===== config.mk =====
export PLATFORM = ihp-sg13g2
export DESIGN_NAME = uart_rx_flat
export DESIGN_NICKNAME = d
export VERILOG_FILES = /design/src/rtl/uart_rx_if.sv /design/src/rtl/uart_rx.sv /design/src/flat_wrapper.sv
export SDC_FILE = /design/constraint.sdc
export NUM_CORES = 1
export LEC_CHECK = 0
export BUFFER_PORTS_ARGS = -buffer_cell sg13g2_buf_2
export CAP_MARGIN = 0
export CORE_MARGIN = 25
export CORE_UTILIZATION = 53
export DETAILED_ROUTE_END_ITERATION = 10
export PLACE_DENSITY = 0.85
export SLEW_MARGIN = 25
export SYNTH_ARGS = -nofsm -noshare
export SYNTH_HDL_FRONTEND = slang
export SYNTH_SLANG_ARGS = --single-unit

===== constraint.sdc =====
create_clock -name clk -period 2.6 [get_ports clk]
set_clock_uncertainty 0.2 [all_clocks]
set_input_delay 0.13 -clock clk [delete_from_list [all_inputs] [get_ports clk]]
set_output_delay 0.13 -clock clk [all_outputs]
set_load 0.01 [all_outputs]

===== src/rtl/uart_rx_if.sv =====
// Receive-side bundle for uart_rx: serial line in, byte handshake and status out.
// The master modport is the receiver; the slave modport is the line driver/consumer.
interface uart_rx_if;
  logic       rx;
  logic       rx_ready;
  logic [7:0] rx_byte;
  logic       rx_valid;
  logic       frame_err;
  logic       overrun;
  logic       busy;

  modport master (
    input  rx, rx_ready,
    output rx_byte, rx_valid, frame_err, overrun, busy
  );

  modport slave (
    output rx, rx_ready,
    input  rx_byte, rx_valid, frame_err, overrun, busy
  );
endinterface


===== src/rtl/uart_rx.sv =====
// 8N1 UART receiver with mid-bit sampling, a one-byte holding register with
// valid/ready handshake, and single-cycle frame-error / overrun pulses.
module uart_rx #(
  parameter int CLK_FREQ = 50_000_000,
  parameter int BAUD     = 115200
) (
  input  logic     clk,
  input  logic     rst,
  uart_rx_if.master bus
);

  localparam int BAUD_DIV = CLK_FREQ / BAUD;
  localparam int HALF_DIV = BAUD_DIV / 2;
  localparam int CNT_W    = (BAUD_DIV > 1) ? $clog2(BAUD_DIV) : 1;
  localparam logic [CNT_W-1:0] FULL_LOAD = CNT_W'(BAUD_DIV - 1);
  localparam logic [CNT_W-1:0] HALF_LOAD = CNT_W'(HALF_DIV - 1);

  typedef enum logic [2:0] {
    IDLE,
    START,
    DATA,
    STOP,
    BREAK
  } state_t;

  state_t           state_q, state_d;
  logic [CNT_W-1:0] cnt_q, cnt_d;
  logic [2:0]       bit_idx_q, bit_idx_d;
  logic [7:0]       shift_q, shift_d;
  logic [7:0]       rx_byte_q, rx_byte_d;
  logic             rx_valid_q, rx_valid_d;
  logic             frame_err_q, frame_err_d;
  logic             overrun_q, overrun_d;
  logic             rx_meta_q, rx_s_q;

  // Line idles high, so the synchronizer resets to 1 to avoid a phantom start.
  always_ff @(posedge clk) begin
    if (rst) begin
      rx_meta_q <= 1'b1;
      rx_s_q    <= 1'b1;
    end else begin
      rx_meta_q <= bus.rx;
      rx_s_q    <= rx_meta_q;
    end
  end

  always_ff @(posedge clk) begin
    if (rst) begin
      state_q     <= IDLE;
      cnt_q       <= '0;
      bit_idx_q   <= '0;
      shift_q     <= '0;
      rx_byte_q   <= '0;
      rx_valid_q  <= 1'b0;
      frame_err_q <= 1'b0;
      overrun_q   <= 1'b0;
    end else begin
      state_q     <= state_d;
      cnt_q       <= cnt_d;
      bit_idx_q   <= bit_idx_d;
      shift_q     <= shift_d;
      rx_byte_q   <= rx_byte_d;
      rx_valid_q  <= rx_valid_d;
      frame_err_q <= frame_err_d;
      overrun_q   <= overrun_d;
    end
  end

  always_comb begin
    state_d     = state_q;
    cnt_d       = cnt_q;
    bit_idx_d   = bit_idx_q;
    shift_d     = shift_q;
    rx_byte_d   = rx_byte_q;
    rx_valid_d  = rx_valid_q & ~bus.rx_ready;
    frame_err_d = 1'b0;
    overrun_d   = 1'b0;

    unique case (state_q)
      IDLE: begin
        if (!rx_s_q) begin
          state_d = START;
          cnt_d   = HALF_LOAD;
        end
      end
      START: begin
        if (cnt_q == '0) begin
          if (rx_s_q) begin
            state_d = IDLE;
          end else begin
            state_d   = DATA;
            cnt_d     = FULL_LOAD;
            bit_idx_d = '0;
          end
        end else begin
          cnt_d = cnt_q - CNT_W'(1);
        end
      end
      DATA: begin
        if (cnt_q == '0) begin
          shift_d   = {rx_s_q, shift_q[7:1]};
          bit_idx_d = bit_idx_q + 3'd1;
          cnt_d     = FULL_LOAD;
          if (bit_idx_q == 3'd7) state_d = STOP;
        end else begin
          cnt_d = cnt_q - CNT_W'(1);
        end
      end
      STOP: begin
        if (cnt_q == '0) begin
          if (rx_s_q) begin
            // Leave mid-stop so a back-to-back start edge is not missed.
            state_d = IDLE;
            if (!rx_valid_q || bus.rx_ready) begin
              rx_byte_d  = shift_q;
              rx_valid_d = 1'b1;
            end else begin
              overrun_d = 1'b1;
            end
          end else begin
            state_d     = BREAK;
            frame_err_d = 1'b1;
          end
        end else begin
          cnt_d = cnt_q - CNT_W'(1);
        end
      end
      BREAK: begin
        if (rx_s_q) state_d = IDLE;
      end
      default: state_d = IDLE;
    endcase
  end

  assign bus.rx_byte   = rx_byte_q;
  assign bus.rx_valid  = rx_valid_q;
  assign bus.frame_err = frame_err_q;
  assign bus.overrun   = overrun_q;
  assign bus.busy      = (state_q != IDLE);

endmodule


===== src/flat_wrapper.sv =====
// flat-port wrapper written by rule: the top's interface ports become plain ports
module uart_rx_flat 
#(
  parameter int CLK_FREQ = 50_000_000,
  parameter int BAUD     = 115200
)
  (clk, rst, bus_rx, bus_rx_ready, bus_rx_byte, bus_rx_valid, bus_frame_err, bus_overrun, bus_busy);
  uart_rx_if bus_i ();
  input  logic clk;
  input  logic rst;
  input wire logic [$bits(bus_i.rx)-1:0] bus_rx;
  input wire logic [$bits(bus_i.rx_ready)-1:0] bus_rx_ready;
  output wire logic [$bits(bus_i.rx_byte)-1:0] bus_rx_byte;
  output wire logic [$bits(bus_i.rx_valid)-1:0] bus_rx_valid;
  output wire logic [$bits(bus_i.frame_err)-1:0] bus_frame_err;
  output wire logic [$bits(bus_i.overrun)-1:0] bus_overrun;
  output wire logic [$bits(bus_i.busy)-1:0] bus_busy;
  assign bus_i.rx = bus_rx;
  assign bus_i.rx_ready = bus_rx_ready;
  assign bus_rx_byte = bus_i.rx_byte;
  assign bus_rx_valid = bus_i.rx_valid;
  assign bus_frame_err = bus_i.frame_err;
  assign bus_overrun = bus_i.overrun;
  assign bus_busy = bus_i.busy;
  uart_rx #(.CLK_FREQ(CLK_FREQ), .BAUD(BAUD)) u_core (.clk(clk), .rst(rst), .bus(bus_i));
endmodule

# Word level (Yosys, flattened, before mapping)
# Index checks and enable logic that the tools add are counted.
# op_classes
div_mod_pow	0
eq_ne	14
order_cmp	0
n_shift	0
add_sub_neg	2
n_reduce_logical	14
n_mux	25
bitwise	5
n_mul	0
# op_table
operator	count
$mux W9	5
$pmux W9 S4	1
$mux W3	10
$pmux W3 S5	1
$reduce_and A4 Y1	3
$ne A2 B1 Y1 const B	5
$logic_not A9 Y1	1
$sub A9 B1 Y9 const B	1
$eq A3 B2 Y1 const B	2
$eq A3 B3 Y1 const B	2
$mux W1	6
$ne A2 B2 Y1 const B	3
$pmux W3 S2	1
$reduce_and A6 Y1	1
$not A1 Y1	4
$reduce_bool A4 Y1	1
$reduce_or A4 Y1	1
$add A3 B1 Y3 const B	1
$eq A3 B1 Y1 const B	1
$logic_not A3 Y1	1
$ne A3 B3 Y1 const B	1
$reduce_bool A3 Y1	1
$reduce_or A3 Y1	1
$mux W2	1
other kinds (5)	5
# word_totals
in_bits	4
mem_count	0
ff_bits	36
word_cells	70
output_inout_bits	12
rom_bits	0
ramBits	0
latch_bits	0

# Logic depth before layout (Yosys ltp)
# Gate-level depths: netlist (run 1).
# logic_depth
word_depth	6
mapped_depth	7
depth_no_buf	5

# Worst setup path after synthesis (run 1)
# Ideal clock, no wire load.
# synth_timing
kind	register to register
start	reg u_core.cnt_q[0]
end	reg u_core.rx_byte_q[0], in the netlist u_core.bus.rx_byte[0]
period_less_slack_ns	1.568
setup_ns	0.122
path_stages_with_launch	6
required_time_ns	2.278
t_arrival_ns	1.246
n_path_buf	0
slack_ns	1.032
path_cell_list	dfrbpq_1 > nor4_2 > nand2_2 > nor4_2 > mux2_1 > nor2b_1
# synth_between
elab_chain_cells	2
# synth_lines
item	line	source
from (decl)	uart_rx.sv:27	logic [CNT_W-1:0] cnt_q, cnt_d;
from (signal assigned)	uart_rx.sv:59	cnt_q <= cnt_d;
$logic_not A9 Y1	uart_rx.sv:110	if (cnt_q == '0) begin
$reduce_and A4 Y1 (no line)	-	
to (signal assigned)	uart_rx.sv:62	rx_byte_q <= rx_byte_d;
to (decl)	uart_rx.sv:30	logic [7:0] rx_byte_q, rx_byte_d;
# Every way passes these cells.
# A chain may end at the register's enable or synchronous reset.

# Final worst setup path (run 1)
# layout_timing
start	reg u_core.cnt_q[0]
end	reg u_core.rx_byte_q[6], in the netlist u_core.bus.rx_byte[6]
# Same word-level chain as after synthesis.

==> tab_implementation.tex, run 1 <==
\begin{tabular}{lr}
\hline
Metric & Value \\
\hline
\multicolumn{2}{l}{\textbf{STA}} \\
Number of pins exceeding their max-slew limit in the final report & 0 \\
Max-fanout violation count & 0 \\
Crit share post-route & 69.2\% \\
RSZ-0062 raised after global routing & no \\
Timing-limited maximum frequency & 556 MHz \\
TNS Setup & 0 ns \\
Shortest clock period the worst path allows after layout & 1.80 ns \\
Transition time at the pin with the least slew margin & 0.510 ns \\
Count of endpoints failing hold in the final timing report & 0 \\
Worst setup margin & 0.801 ns \\
Max\_slew headroom & 79.7\% \\
Setup-violating endpoint count in the final report & 0 \\
\multicolumn{2}{l}{\textbf{Floorplanning}} \\
Area enclosed by the die boundary & 16500 um2 \\
Y dimension of the die & 128 um \\
I/O pin cnt & 16 \\
Die width & 128 um \\
Effective utilization at floorplan & 55.4\% \\
Number of tap cells added at floorplan & 0 \\
Standard-cell row count & 20 \\
Floorplan Core Area & 5880 um2 \\
\multicolumn{2}{l}{\textbf{Synth}} \\
Synth area leaders & sg13g2\_dfrbpq\_1 (54\%), sg13g2\_mux2\_1 (6.7\%), sg13g2\_a21oi\_1 (6.1\%) \\
Cell taking the most area after synthesis & sg13g2\_dfrbpq\_1 \\
Synth Cell Area & 3260 um2 \\
Cell with the most instances after synthesis & sg13g2\_dfrbpq\_1 \\
Commonest cells in the synthesized netlist & sg13g2\_dfrbpq\_1 (36), sg13g2\_nand2\_1 (26), sg13g2\_a21oi\_1 (22) \\
Proportion of netlist area held by the largest area contributor & 54.1\% \\
Cells after synthesis & 190 \\
Most used DFF post-synth & sg13g2\_dfrbpq\_1 \\
Post-Synthesis Mean Instance Area & 17.2 um2 \\
Number of library cell types mapped by synthesis & 28 \\
Number of register bits inferred by synthesis & 36 \\
Warning count from the yosys run & 1 \\
Share of synthesized area occupied by flip-flops and latches & 54.1\% \\
\multicolumn{2}{l}{\textbf{Global routing}} \\
GRT Total Usage & 4.67\% \\
Vias in the first global route & 1386 \\
Maximum number of pins on one net before global-route repair & 9 \\
Wire length of the first global-routing pass & 8.29 mm \\
Antenna violations before repair & 0 \\
Overflow left after global routing & 0 \\
\multicolumn{2}{l}{\textbf{Place}} \\
Routability cong. & 0.483 \\
Buffers on Ports & 15 \\
DP HPWL & 3.73 mm \\
Worst setup timing slack at the placement stage & 0.822 ns \\
\multicolumn{2}{l}{\textbf{Clocking}} \\
Clock tree buffer depth & 2 \\
Clock slew at the register clock pins of the worst setup and hold paths & 0.04 ns \\
Clock sinks & 36 \\
Number of H-tree branching levels & 3 \\
Buffer count from post-CTS setup fixing & 0 \\
Clock latency on the worst-skew pair & 0.22 ns \\
Number of CTS-inserted buffers & 9 \\
TritonCTS clock tree & done \\
Total of cells resized after clock tree synthesis & 0 \\
CTS Root Buffer Type & sg13g2\_buf\_4 \\
\multicolumn{2}{l}{\textbf{Finish}} \\
Share of post-route cells with drive strength above 1 & 11.7\% \\
Layout-stage area growth over the synthesis result & 18.6\% \\
Sequential Area & 1760 um2 \\
Count of inserted antenna diode cells & 0 \\
Number of fillers in the final layout & 297 \\
Number of nets in the layout & 259 \\
Area used by multi-input combinational logic & 1380 um2 \\
\multicolumn{2}{l}{\textbf{Power}} \\
Share of total power consumed by net switching & 26.9\% \\
Share of total power in sequential cells & 57.0\% \\
Power per cell area & 393 nW/um2 \\
Portion of total power attributed to the clock network & 17.1\% \\
Switching Power & 0.409 mW \\
Power Internal & 1.11 mW \\
Static leakage & 143 nW \\
VDD IR-drop max & 0.00215 V \\
Gate power share & 25.9\% \\
\multicolumn{2}{l}{\textbf{Route}} \\
ANT nets after route & 0 \\
Per-cell routed wire length & 19.7 um \\
Total Wirelength & 5.05 mm \\
Number of design-rule violations left by the first detailed-router iteration & 75 \\
Total vias in the final route & 1411 \\
Number of iterations in the first detailed-routing pass & 4 \\
DRC violation count after routing & 0 \\
Vias per cell & 5.49 \\
\multicolumn{2}{l}{\textbf{Hold path}} \\
Min-delay worst type & flip-flop to flip-flop \\
Hold Crit Start & u\_core.rx\_meta\_q \\
\multicolumn{2}{l}{\textbf{Critical path}} \\
Worst endpoint data arrival time & 1.71 ns \\
Crit path max fanout & 8 \\
R2R Path Start & u\_core.cnt\_q[0] \\
Endpoint class of the critical path & flip-flop \\
Category of the most critical setup path & flip-flop to flip-flop \\
Critical path data required time & 2.51 ns \\
Worst setup SP type & flip-flop \\
Launch point of the critical path & u\_core.cnt\_q[0] \\
\multicolumn{2}{l}{\textbf{Run status}} \\
Status & finished, final reports clean \\
\multicolumn{2}{l}{\textbf{Run}} \\
Reported max-cap violation count & 0 \\
\hline
\end{tabular}
## kinds of logic after synthesis
kind of cell           Yosys count  share of synthesized area, %
muxes                           12                          6.68
DFF                             36                          54.1
buffers and inverters           16                          3.40
other                            1                         0.223
AOI/OAI and AO/OA               34                          10.1
and+or+nand+nor                 91                          25.5
## routing by layer
metal / track usage, % / wire (um) / vias up
Metal1: - / - / 775
Metal2: 12.9 / 2910 / 604
Metal3: 6.51 / 1990 / 32
Metal4: 0 / 151 / 0
Metal5: 0 / 0 / -
## worst max-delay path, stage by stage, from the launching register on
cell and delay [ns]:
sg13g2_dfrbpq_1 0.23, sg13g2_nor4_2 0.31, sg13g2_nand2_2 0.14, sg13g2_nor4_2 0.47, sg13g2_mux2_1 0.26, sg13g2_nor2b_1 0.07
## final timing paths
path	depth (start not counted)	slack, ns	end
worst max-delay path	5	0.80	u_core.bus.rx_byte[6]
worst min-delay path	1	0.09	u_core.rx_s_q
worst max register to register	5	0.80	u_core.bus.rx_byte[6]
worst min register to register	1	0.09	u_core.rx_s_q
## power by group through the flow
stage	Clock (mW)	Combinational [mW]	Sequential, mW
6_report	0.260	0.393	0.866
5_1_grt	0.291	0.431	0.872
4_1_cts	0.270	0.385	0.865
3_5_place_dp	0	0.377	0.874
3_3_place_gp	0	0.374	0.872
2_1_floorplan	0	0.315	0.864
## flip-flops by register name (all words and copies together) (netlist names)
name and flops:
u_core.bit_idx_q 3, u_core.bus.frame_err 1, u_core.bus.overrun 1, u_core.bus.rx_byte 8
u_core.bus.rx_valid 1, u_core.cnt_q 9, u_core.rx_meta_q 1, u_core.rx_s_q 1
u_core.shift_q 8, u_core.state_q 3
## metrics by stage
stage	area (um2)	util [%]	power (mW)	cells	hold slack, ns
after CTS	3860	65.7	1.52	257	0.0975
after detailed placement	3650	62.0	1.25	240	0.0808
final	3860	65.7	1.52	257	0.0915
after global routing	3860	65.7	1.59	257	0.105
after floorplan	3510	-	1.18	225	0.0352
after global placement	3650	62.0	1.25	240	0.0699
## final cells by class
cell class,count,area share (%)
Timing Repair Buffer,28,6.90
Tie cell,36,6.76
Multi-Input combinational cell,137,35.6
Sequential cell,36,45.6
Clock buffer,9,3.38
Inverter,7,1.13
Clock inverter,4,0.563
## what timing repair did
| item | 4_1_cts | 5_1_grt |
|---|---|---|
| hold buffers | 4 | 0 |
| setup endpoints to repair | 0 | 0 |
| hold endpoints to repair | 7 | 0 |
## cell usage in the layout, fill, tap and decap left out, types with 4 or more instances in the layout
master	synthesis	layout
sg13g2_nor2_1	9	9
sg13g2_dlygate4sd3_1	0	4
sg13g2_nand3b_1	4	4
sg13g2_or2_1	7	7
sg13g2_nand2_1	26	26
sg13g2_inv_1	6	10
sg13g2_dfrbpq_1	36	36
sg13g2_tiehi	1	36
sg13g2_nor2b_1	11	11
sg13g2_buf_2	1	15
sg13g2_buf_1	8	9
sg13g2_nand2b_1	7	7
sg13g2_nor3_1	12	12
sg13g2_o21ai_1	8	8
sg13g2_mux2_1	12	12
sg13g2_buf_4	0	9
sg13g2_a21oi_1	22	22
(Power assumes the default switching activity.)
==> inputs of run 2 (changes only) <==
--- a/config.mk
+++ b/config.mk
@@ -5,12 +5,13 @@
 export SDC_FILE = /design/constraint.sdc
 export NUM_CORES = 1
 export LEC_CHECK = 0
+export ABC_AREA = 1
 export BUFFER_PORTS_ARGS = -buffer_cell sg13g2_buf_2
 export CAP_MARGIN = 0
 export CORE_MARGIN = 25
 export CORE_UTILIZATION = 53
 export DETAILED_ROUTE_END_ITERATION = 10
-export PLACE_DENSITY = 0.85
+export PLACE_DENSITY = 0.88
 export SLEW_MARGIN = 25
 export SYNTH_ARGS = -nofsm -noshare
 export SYNTH_HDL_FRONTEND = slang
==> constraint.sdc (replaced) <==
create_clock -name clk -period 1.54 [get_ports clk]
set_clock_uncertainty 0.2 [all_clocks]
set_input_delay 0.077 -clock clk [delete_from_list [all_inputs] [get_ports clk]]
set_output_delay 0.077 -clock clk [all_outputs]
set_load 0.01 [all_outputs]
==> run 2 against run 1 <==
Against the previous run: synthesized area down 0.39%; core utilization up 5.6 points; non-clock buffer count up 29; synthesized cell count up 8.9%; first-iteration DRC count up 140%; clock power up 68%; clock-buffer cell count unchanged; the run now ends with setup timing unresolved; maximum frequency up 12%; via count up 16%; final cell count up 19%; total power up 90%.
==> tab_implementation.tex, run 2 <==
\begin{tabular}{lr}
\hline
Metric & Value \\
\hline
\multicolumn{2}{l}{\textbf{Run status}} \\
Status & complete, but fails checks \\
Violated checks & setup timing \\
\multicolumn{2}{l}{\textbf{Global routing}} \\
Wire length of the first global-routing pass & 8.57 mm \\
Maximum number of pins on one net before global-route repair & 9 \\
Overflow left after global routing & 0 \\
Vias in the first global route & 1477 \\
Antenna violations before repair & 0 \\
GRT Total Usage & 4.74\% \\
\multicolumn{2}{l}{\textbf{Route}} \\
ANT nets after route & 0 \\
Vias per cell & 5.34 \\
Number of design-rule violations left by the first detailed-router iteration & 181 \\
Total Wirelength & 6.11 mm \\
Total vias in the final route & 1634 \\
Per-cell routed wire length & 20.0 um \\
Number of iterations in the first detailed-routing pass & 4 \\
DRC violation count after routing & 0 \\
\multicolumn{2}{l}{\textbf{Clocking}} \\
Clock sinks & 36 \\
Clock tree buffer depth & 2 \\
Clock latency on the worst-skew pair & 0.22 ns \\
Number of H-tree branching levels & 3 \\
CTS Root Buffer Type & sg13g2\_buf\_4 \\
Number of CTS-inserted buffers & 9 \\
Clock slew at the register clock pins of the worst setup and hold paths & 0.04 ns \\
TritonCTS clock tree & done \\
\multicolumn{2}{l}{\textbf{Finish}} \\
Flip-flop count of the largest register after layout & 9 \\
Count of inserted antenna diode cells & 0 \\
Fin cells & 306 \\
Share of post-route cells with drive strength above 1 & 21.9\% \\
Layout-stage area growth over the synthesis result & 29.2\% \\
Most flop-heavy register & u\_core.cnt\_q \\
Number of nets in the layout & 308 \\
Commonest non-fill, non-tap cell in the layout & sg13g2\_tiehi \\
Most frequent cells in the layout & sg13g2\_tiehi (36), sg13g2\_dfrbpq\_1 (33), sg13g2\_buf\_1 (32) \\
\multicolumn{2}{l}{\textbf{STA}} \\
Transition time at the pin with the least slew margin & 0.227 ns \\
Max\_slew headroom & 90.9\% \\
Count of endpoints failing hold in the final timing report & 0 \\
Max-fanout violation count & 0 \\
Worst setup margin & -0.0666 ns \\
Shortest clock period the worst path allows after layout & 1.61 ns \\
Timing-limited maximum frequency & 622 MHz \\
Setup-violating endpoint count in the final report & 15 \\
Number of pins exceeding their max-slew limit in the final report & 0 \\
Tightest hold margin & 0.0704 ns \\
Crit share post-route & 104\% \\
RSZ-0062 raised after global routing & yes \\
\multicolumn{2}{l}{\textbf{Floorplanning}} \\
Standard-cell row count & 20 \\
Number of tap cells added at floorplan & 0 \\
Floorplan Core Area & 5880 um2 \\
Effective utilization at floorplan & 55.2\% \\
I/O pin cnt & 16 \\
Y dimension of the die & 128 um \\
Die width & 128 um \\
Area enclosed by the die boundary & 16500 um2 \\
\multicolumn{2}{l}{\textbf{Critical path}} \\
Worst endpoint data arrival time & 1.50 ns \\
Worst setup SP type & flip-flop \\
Category of the most critical setup path & flip-flop to flip-flop \\
Endpoint class of the critical path & flip-flop \\
Critical path data required time & 1.43 ns \\
Crit path max fanout & 8 \\
\multicolumn{2}{l}{\textbf{Place}} \\
Worst setup timing slack at the placement stage & 0.0190 ns \\
Buffers on Ports & 15 \\
DP HPWL & 4.00 mm \\
Cell count after placement & 268 \\
Routability cong. & 0.527 \\
\multicolumn{2}{l}{\textbf{Synth}} \\
Cells after synthesis & 207 \\
Synth area leaders & sg13g2\_dfrbpq\_1 (54\%), sg13g2\_a21oi\_1 (7.0\%), sg13g2\_nor2\_1 (6.0\%) \\
Warning count from the yosys run & 1 \\
Number of register bits inferred by synthesis & 36 \\
Synth Cell Area & 3250 um2 \\
Number of library cell types mapped by synthesis & 27 \\
Commonest cells in the synthesized netlist & sg13g2\_dfrbpq\_1 (36), sg13g2\_nor2\_1 (27), sg13g2\_a21oi\_1 (25) \\
Post-Synthesis Mean Instance Area & 15.7 um2 \\
Cell with the most instances after synthesis & sg13g2\_dfrbpq\_1 \\
Share of synthesized area occupied by flip-flops and latches & 54.3\% \\
Cell taking the most area after synthesis & sg13g2\_dfrbpq\_1 \\
Most used DFF post-synth & sg13g2\_dfrbpq\_1 \\
Proportion of netlist area held by the largest area contributor & 54.3\% \\
\multicolumn{2}{l}{\textbf{Power}} \\
Power per cell area & 690 nW/um2 \\
Static leakage & 133 nW \\
VDD IR-drop max & 0.00476 V \\
Final Power & 2.89 mW \\
\multicolumn{2}{l}{\textbf{Hold path}} \\
Min-delay worst type & flip-flop to flip-flop \\
\multicolumn{2}{l}{\textbf{Run}} \\
Reported max-cap violation count & 0 \\
\hline
\end{tabular}
==> run 2: cell types whose count changed in the layout (fill, tap and decap cells not counted), moves of 9 or more <==
| cell | delta |
|---|---|
| sg13g2_nor3_1 | -9 |
| sg13g2_nor2_1 | +16 |
| sg13g2_nor2b_1 | -9 |
| sg13g2_mux2_1 | -12 |
| sg13g2_inv_1 | +14 |
| sg13g2_o21ai_1 | +11 |
| sg13g2_buf_1 | +23 |
==> run 2: power breakdown <==
part,switching [mW],internal [mW]
Sequential,0.0756,1.47
Combinational,0.528,0.380
Clock,0.216,0.222
Total,0.819,2.07
==> run 2: repair_timing <==
| item | CTS | global route |
|---|---|---|
| hold buffers | 3 | 0 |
| endpoints found under the hold margin | 7 | 0 |
| setup buffers | 0 | 24 |
| gates resized for setup | 0 | 32 |
| setup endpoints to repair | 0 | 30 |
==> run 2: final timing paths <==
kind                          from           endpoint  slack [ns]  cells past startpoint
hold / removal    u_core.rx_meta_q      u_core.rx_s_q        0.07                      1
hold reg to reg   u_core.rx_meta_q      u_core.rx_s_q        0.07                      1
setup reg to reg   u_core.cnt_q[0]  u_core.shift_q[1]       -0.07                      9
setup / recovery   u_core.cnt_q[0]  u_core.shift_q[1]       -0.07                      9
==> run 2: cell type report <==
| cell class | instances | area (um2) |
|---|---|---|
| inverter | 24 | 142 |
| tie | 36 | 261 |
| fill | 250 | 1680 |
| clock inverter | 4 | 21.8 |
| clock buffer | 9 | 131 |
| timing repair buffer | 57 | 541 |
| sequential | 36 | 1770 |
| multi-input combinational | 140 | 1330 |
==> run 2: stage by stage <==
stage | area, um2 | util (%) | setup TNS [ns]
2_1_floorplan | 3500 | - | 0
3_3_place_gp | 3680 | 62.6 | 0
3_5_place_dp | 3680 | 62.6 | 0
4_1_cts | 3880 | 66.0 | 0
5_1_grt | 4190 | 71.4 | -3.24
6_report | 4190 | 71.4 | -0.530
==> run 2: cell families after synthesis <==
kind of cell	Yosys count	share of synthesized area, %
AND/OR/NAND/NOR	91	24.3
AO/OA/AOI/OAI	45	12.7
other	1	0.224
flip-flops	36	54.3
buffers and inverters	30	6.71
XOR/XNOR	4	1.79
==> run 2: per-layer routing <==
| metal | up-vias | GRT usage [%] | wire length, um |
|---|---|---|---|
| Metal1 | 855 | - | - |
| Metal2 | 709 | 12.9 | 3350 |
| Metal3 | 70 | 6.80 | 2370 |
| Metal4 | 0 | 0 | 395 |
| Metal5 | - | 0 | 0 |
==> run 2: worst max-delay path: stages (launching register included) <==
cell and delay (ns):
sg13g2_dfrbpq_2 0.19, sg13g2_nor2_2 0.06, sg13g2_nand4_1 0.14, sg13g2_nor3_2 0.13, sg13g2_nand3_1 0.16, sg13g2_buf_2 0.15, sg13g2_nor2_2 0.14, sg13g2_buf_4 0.16
sg13g2_o21ai_1 0.06, sg13g2_a21oi_1 0.07
==> inputs of run 3 (changes only) <==
--- a/config.mk
+++ b/config.mk
@@ -11,7 +11,7 @@
 export CORE_MARGIN = 25
 export CORE_UTILIZATION = 53
 export DETAILED_ROUTE_END_ITERATION = 10
-export PLACE_DENSITY = 0.88
+export PLACE_DENSITY = 0.77
 export SLEW_MARGIN = 25
 export SYNTH_ARGS = -nofsm -noshare
 export SYNTH_HDL_FRONTEND = slang
==> run 3 against run 2 <==
Against the previous run: the run still ends with setup timing unresolved; register-to-register slack improved by 0.05 ns; wire length down 12%; global-route usage about the same; worst hold slack got worse by 0.0040 ns; non-clock buffer count shrank 10; critical path type unchanged; critical endpoint is now u_core.bit_idx_q[0]; largest cell class unchanged.
==> tab_implementation.tex, run 3 (same netlist as run 2, synthesis figures left out) <==
\begin{tabular}{lr}
\hline
Metric & Value \\
\hline
\multicolumn{2}{l}{\textbf{Run status}} \\
Status & complete, but fails checks \\
Violated checks & setup timing \\
\multicolumn{2}{l}{\textbf{Place}} \\
Area after DPL & 3680 um2 \\
Buffers on Ports & 15 \\
DP HPWL & 3.76 mm \\
Cell count after placement & 267 \\
Routability cong. & 0.519 \\
\multicolumn{2}{l}{\textbf{STA}} \\
Tightest hold margin & 0.0664 ns \\
Shortest clock period the worst path allows after layout & 1.55 ns \\
Setup-violating endpoint count in the final report & 1 \\
Number of pins exceeding their max-slew limit in the final report & 0 \\
Count of endpoints failing hold in the final timing report & 0 \\
Max-fanout violation count & 0 \\
Max\_slew headroom & 92.2\% \\
RSZ-0062 raised after global routing & yes \\
Transition time at the pin with the least slew margin & 0.196 ns \\
Worst setup margin & -0.0118 ns \\
Timing-limited maximum frequency & 644 MHz \\
Crit share post-route & 101\% \\
\multicolumn{2}{l}{\textbf{Floorplanning}} \\
Y dimension of the die & 128 um \\
Number of tap cells added at floorplan & 0 \\
Standard-cell row count & 20 \\
I/O pin cnt & 16 \\
Area enclosed by the die boundary & 16500 um2 \\
Effective utilization at floorplan & 55.2\% \\
Die width & 128 um \\
Floorplan Core Area & 5880 um2 \\
\multicolumn{2}{l}{\textbf{Clocking}} \\
CTS Root Buffer Type & sg13g2\_buf\_4 \\
TritonCTS clock tree & done \\
Clock slew at the register clock pins of the worst setup and hold paths & 0.04 ns \\
Clock tree buffer depth & 2 \\
Clock latency on the worst-skew pair & 0.23 ns \\
Clock sinks & 36 \\
Number of H-tree branching levels & 3 \\
Number of CTS-inserted buffers & 9 \\
\multicolumn{2}{l}{\textbf{Route}} \\
Number of iterations in the first detailed-routing pass & 5 \\
Number of design-rule violations left by the first detailed-router iteration & 90 \\
Metal4 Wirelength & 106 um \\
Detailed-routing wirelength on Metal2 & 3.02 mm \\
Vias per cell & 5.13 \\
Metal3 Wirelength & 2.25 mm \\
Total vias in the final route & 1517 \\
Per-cell routed wire length & 18.2 um \\
Highest metal layer used by the detailed router & Metal5 \\
Total Wirelength & 5.38 mm \\
DRC violation count after routing & 0 \\
ANT nets after route & 0 \\
\multicolumn{2}{l}{\textbf{Power}} \\
Static leakage & 132 nW \\
Power per cell area & 681 nW/um2 \\
VDD IR-drop max & 0.00536 V \\
\multicolumn{2}{l}{\textbf{Finish}} \\
Flip-flop count of the largest register after layout & 9 \\
Count of inserted antenna diode cells & 0 \\
Final standard cell area without fillers & 4100 um2 \\
Share of post-route cells with drive strength above 1 & 20.3\% \\
Core utilization of the finished layout & 69.7\% \\
Sequential Area & 1770 um2 \\
Fin cells & 296 \\
Commonest non-fill, non-tap cell in the layout & sg13g2\_tiehi \\
Most frequent cells in the layout & sg13g2\_tiehi (36), sg13g2\_dfrbpq\_1 (34), sg13g2\_inv\_1 (26) \\
Number of fillers in the final layout & 295 \\
Layout-stage area growth over the synthesis result & 26.3\% \\
Most flop-heavy register & u\_core.cnt\_q \\
Area used by multi-input combinational logic & 1300 um2 \\
Number of nets in the layout & 298 \\
\multicolumn{2}{l}{\textbf{Hold path}} \\
Hold worst-path end & u\_core.rx\_s\_q \\
Min-delay worst type & flip-flop to flip-flop \\
Hold-critical path depth & 1 \\
Hold Crit Start & u\_core.rx\_meta\_q \\
\multicolumn{2}{l}{\textbf{Global routing}} \\
Antenna violations before repair & 0 \\
GRT Total Usage & 4.72\% \\
Overflow left after global routing & 0 \\
Maximum number of pins on one net before global-route repair & 9 \\
Vias in the first global route & 1462 \\
Wire length of the first global-routing pass & 8.46 mm \\
\multicolumn{2}{l}{\textbf{Run}} \\
Reported max-cap violation count & 0 \\
\multicolumn{2}{l}{\textbf{Critical path}} \\
Count of cells along the worst register-to-register path & 9 \\
Worst-case register-to-register setup slack & -0.01 ns \\
Worst endpoint data arrival time & 1.45 ns \\
Worst setup SP type & flip-flop \\
Category of the most critical setup path & flip-flop to flip-flop \\
Critical path data required time & 1.44 ns \\
Endpoint class of the critical path & flip-flop \\
Reg-to-Reg End & u\_core.bit\_idx\_q[0] \\
Crit path max fanout & 4 \\
R2R Path Start & u\_core.cnt\_q[0] \\
\hline
\end{tabular}
==> run 3: changes by cell type in the layout (fill, tap and decap cells not counted), moves of 2 or more <==
cell	before	now
sg13g2_inv_1	24	26
sg13g2_nor3_2	5	2
sg13g2_inv_2	3	1
sg13g2_buf_1	32	22
sg13g2_nor3_1	3	6
==> run 3: cell type report <==
class / instances / share of cell area, %
clock buffers: 9 / 3.19
flip-flops and latches: 36 / 43.1
multi-input cells: 140 / 31.8
repair buffers: 47 / 11.6
clock inverters: 4 / 0.531
inverters: 24 / 3.36
tie cells: 36 / 6.37
==> run 3: per-stage QoR <==
| stage | total power [mW] | setup TNS (ns) | worst slack, ns |
|---|---|---|---|
| floorplan | 2.05 | 0 | 0.00148 |
| global placement | 2.20 | 0 | 0.0407 |
| detailed placement | 2.22 | -0.00297 | -0.00297 |
| CTS | 2.69 | 0 | 0.00557 |
| global route | 2.96 | -2.03 | -0.133 |
| finish | 2.79 | -0.0118 | -0.0118 |
==> run 3: worst max-delay path by stage <==
stage | startpoint | end | slack (ns) | depth (start not counted)
after floorplan | u_core.cnt_q[0] | u_core.bus.rx_byte[5] | 0.001 | 11
after global routing | u_core.cnt_q[0] | u_core.bit_idx_q[1] | -0.13 | 9
after global placement | u_core.cnt_q[2] | u_core.bus.rx_byte[5] | 0.04 | 10
after CTS | u_core.cnt_q[4] | u_core.shift_q[3] | 0.006 | 9
after detailed placement | u_core.cnt_q[4] | u_core.shift_q[3] | -0.003 | 9
final | u_core.cnt_q[0] | u_core.bit_idx_q[0] | -0.01 | 9
==> run 3: per-layer routing <==
metal / GRT usage [%] / vias to the layer above
Metal5: 0 / -
Metal1: - / 834
Metal2: 12.5 / 637
Metal4: 0 / 4
Metal3: 7.00 / 42
==> run 3: repair_timing <==
action | CTS | global route
hold endpoints to repair | 12 | 0
endpoints found under the setup margin | 3 | 30
setup buffers | 2 | 11
pin swaps | 1 | 5
resized for setup | 2 | 22
hold buffers | 3 | 0
==> run 3: power breakdown <==
part           switching [mW]  total (mW)  internal (mW)
Combinational           0.461       0.807          0.346
Clock                   0.221       0.443          0.222
Sequential             0.0716        1.54           1.47
Total                   0.754        2.79           2.04
==> run 3: worst max-delay path, stage by stage (launching register included) <==
cell	delay, ns
sg13g2_dfrbpq_2	0.19
sg13g2_nor2_2	0.06
sg13g2_nand4_1	0.14
sg13g2_nor3_2	0.10
sg13g2_nand3_1	0.17
sg13g2_buf_2	0.15
sg13g2_nor2_2	0.13
sg13g2_buf_1	0.13
sg13g2_o21ai_1	0.08
sg13g2_a21oi_1	0.08
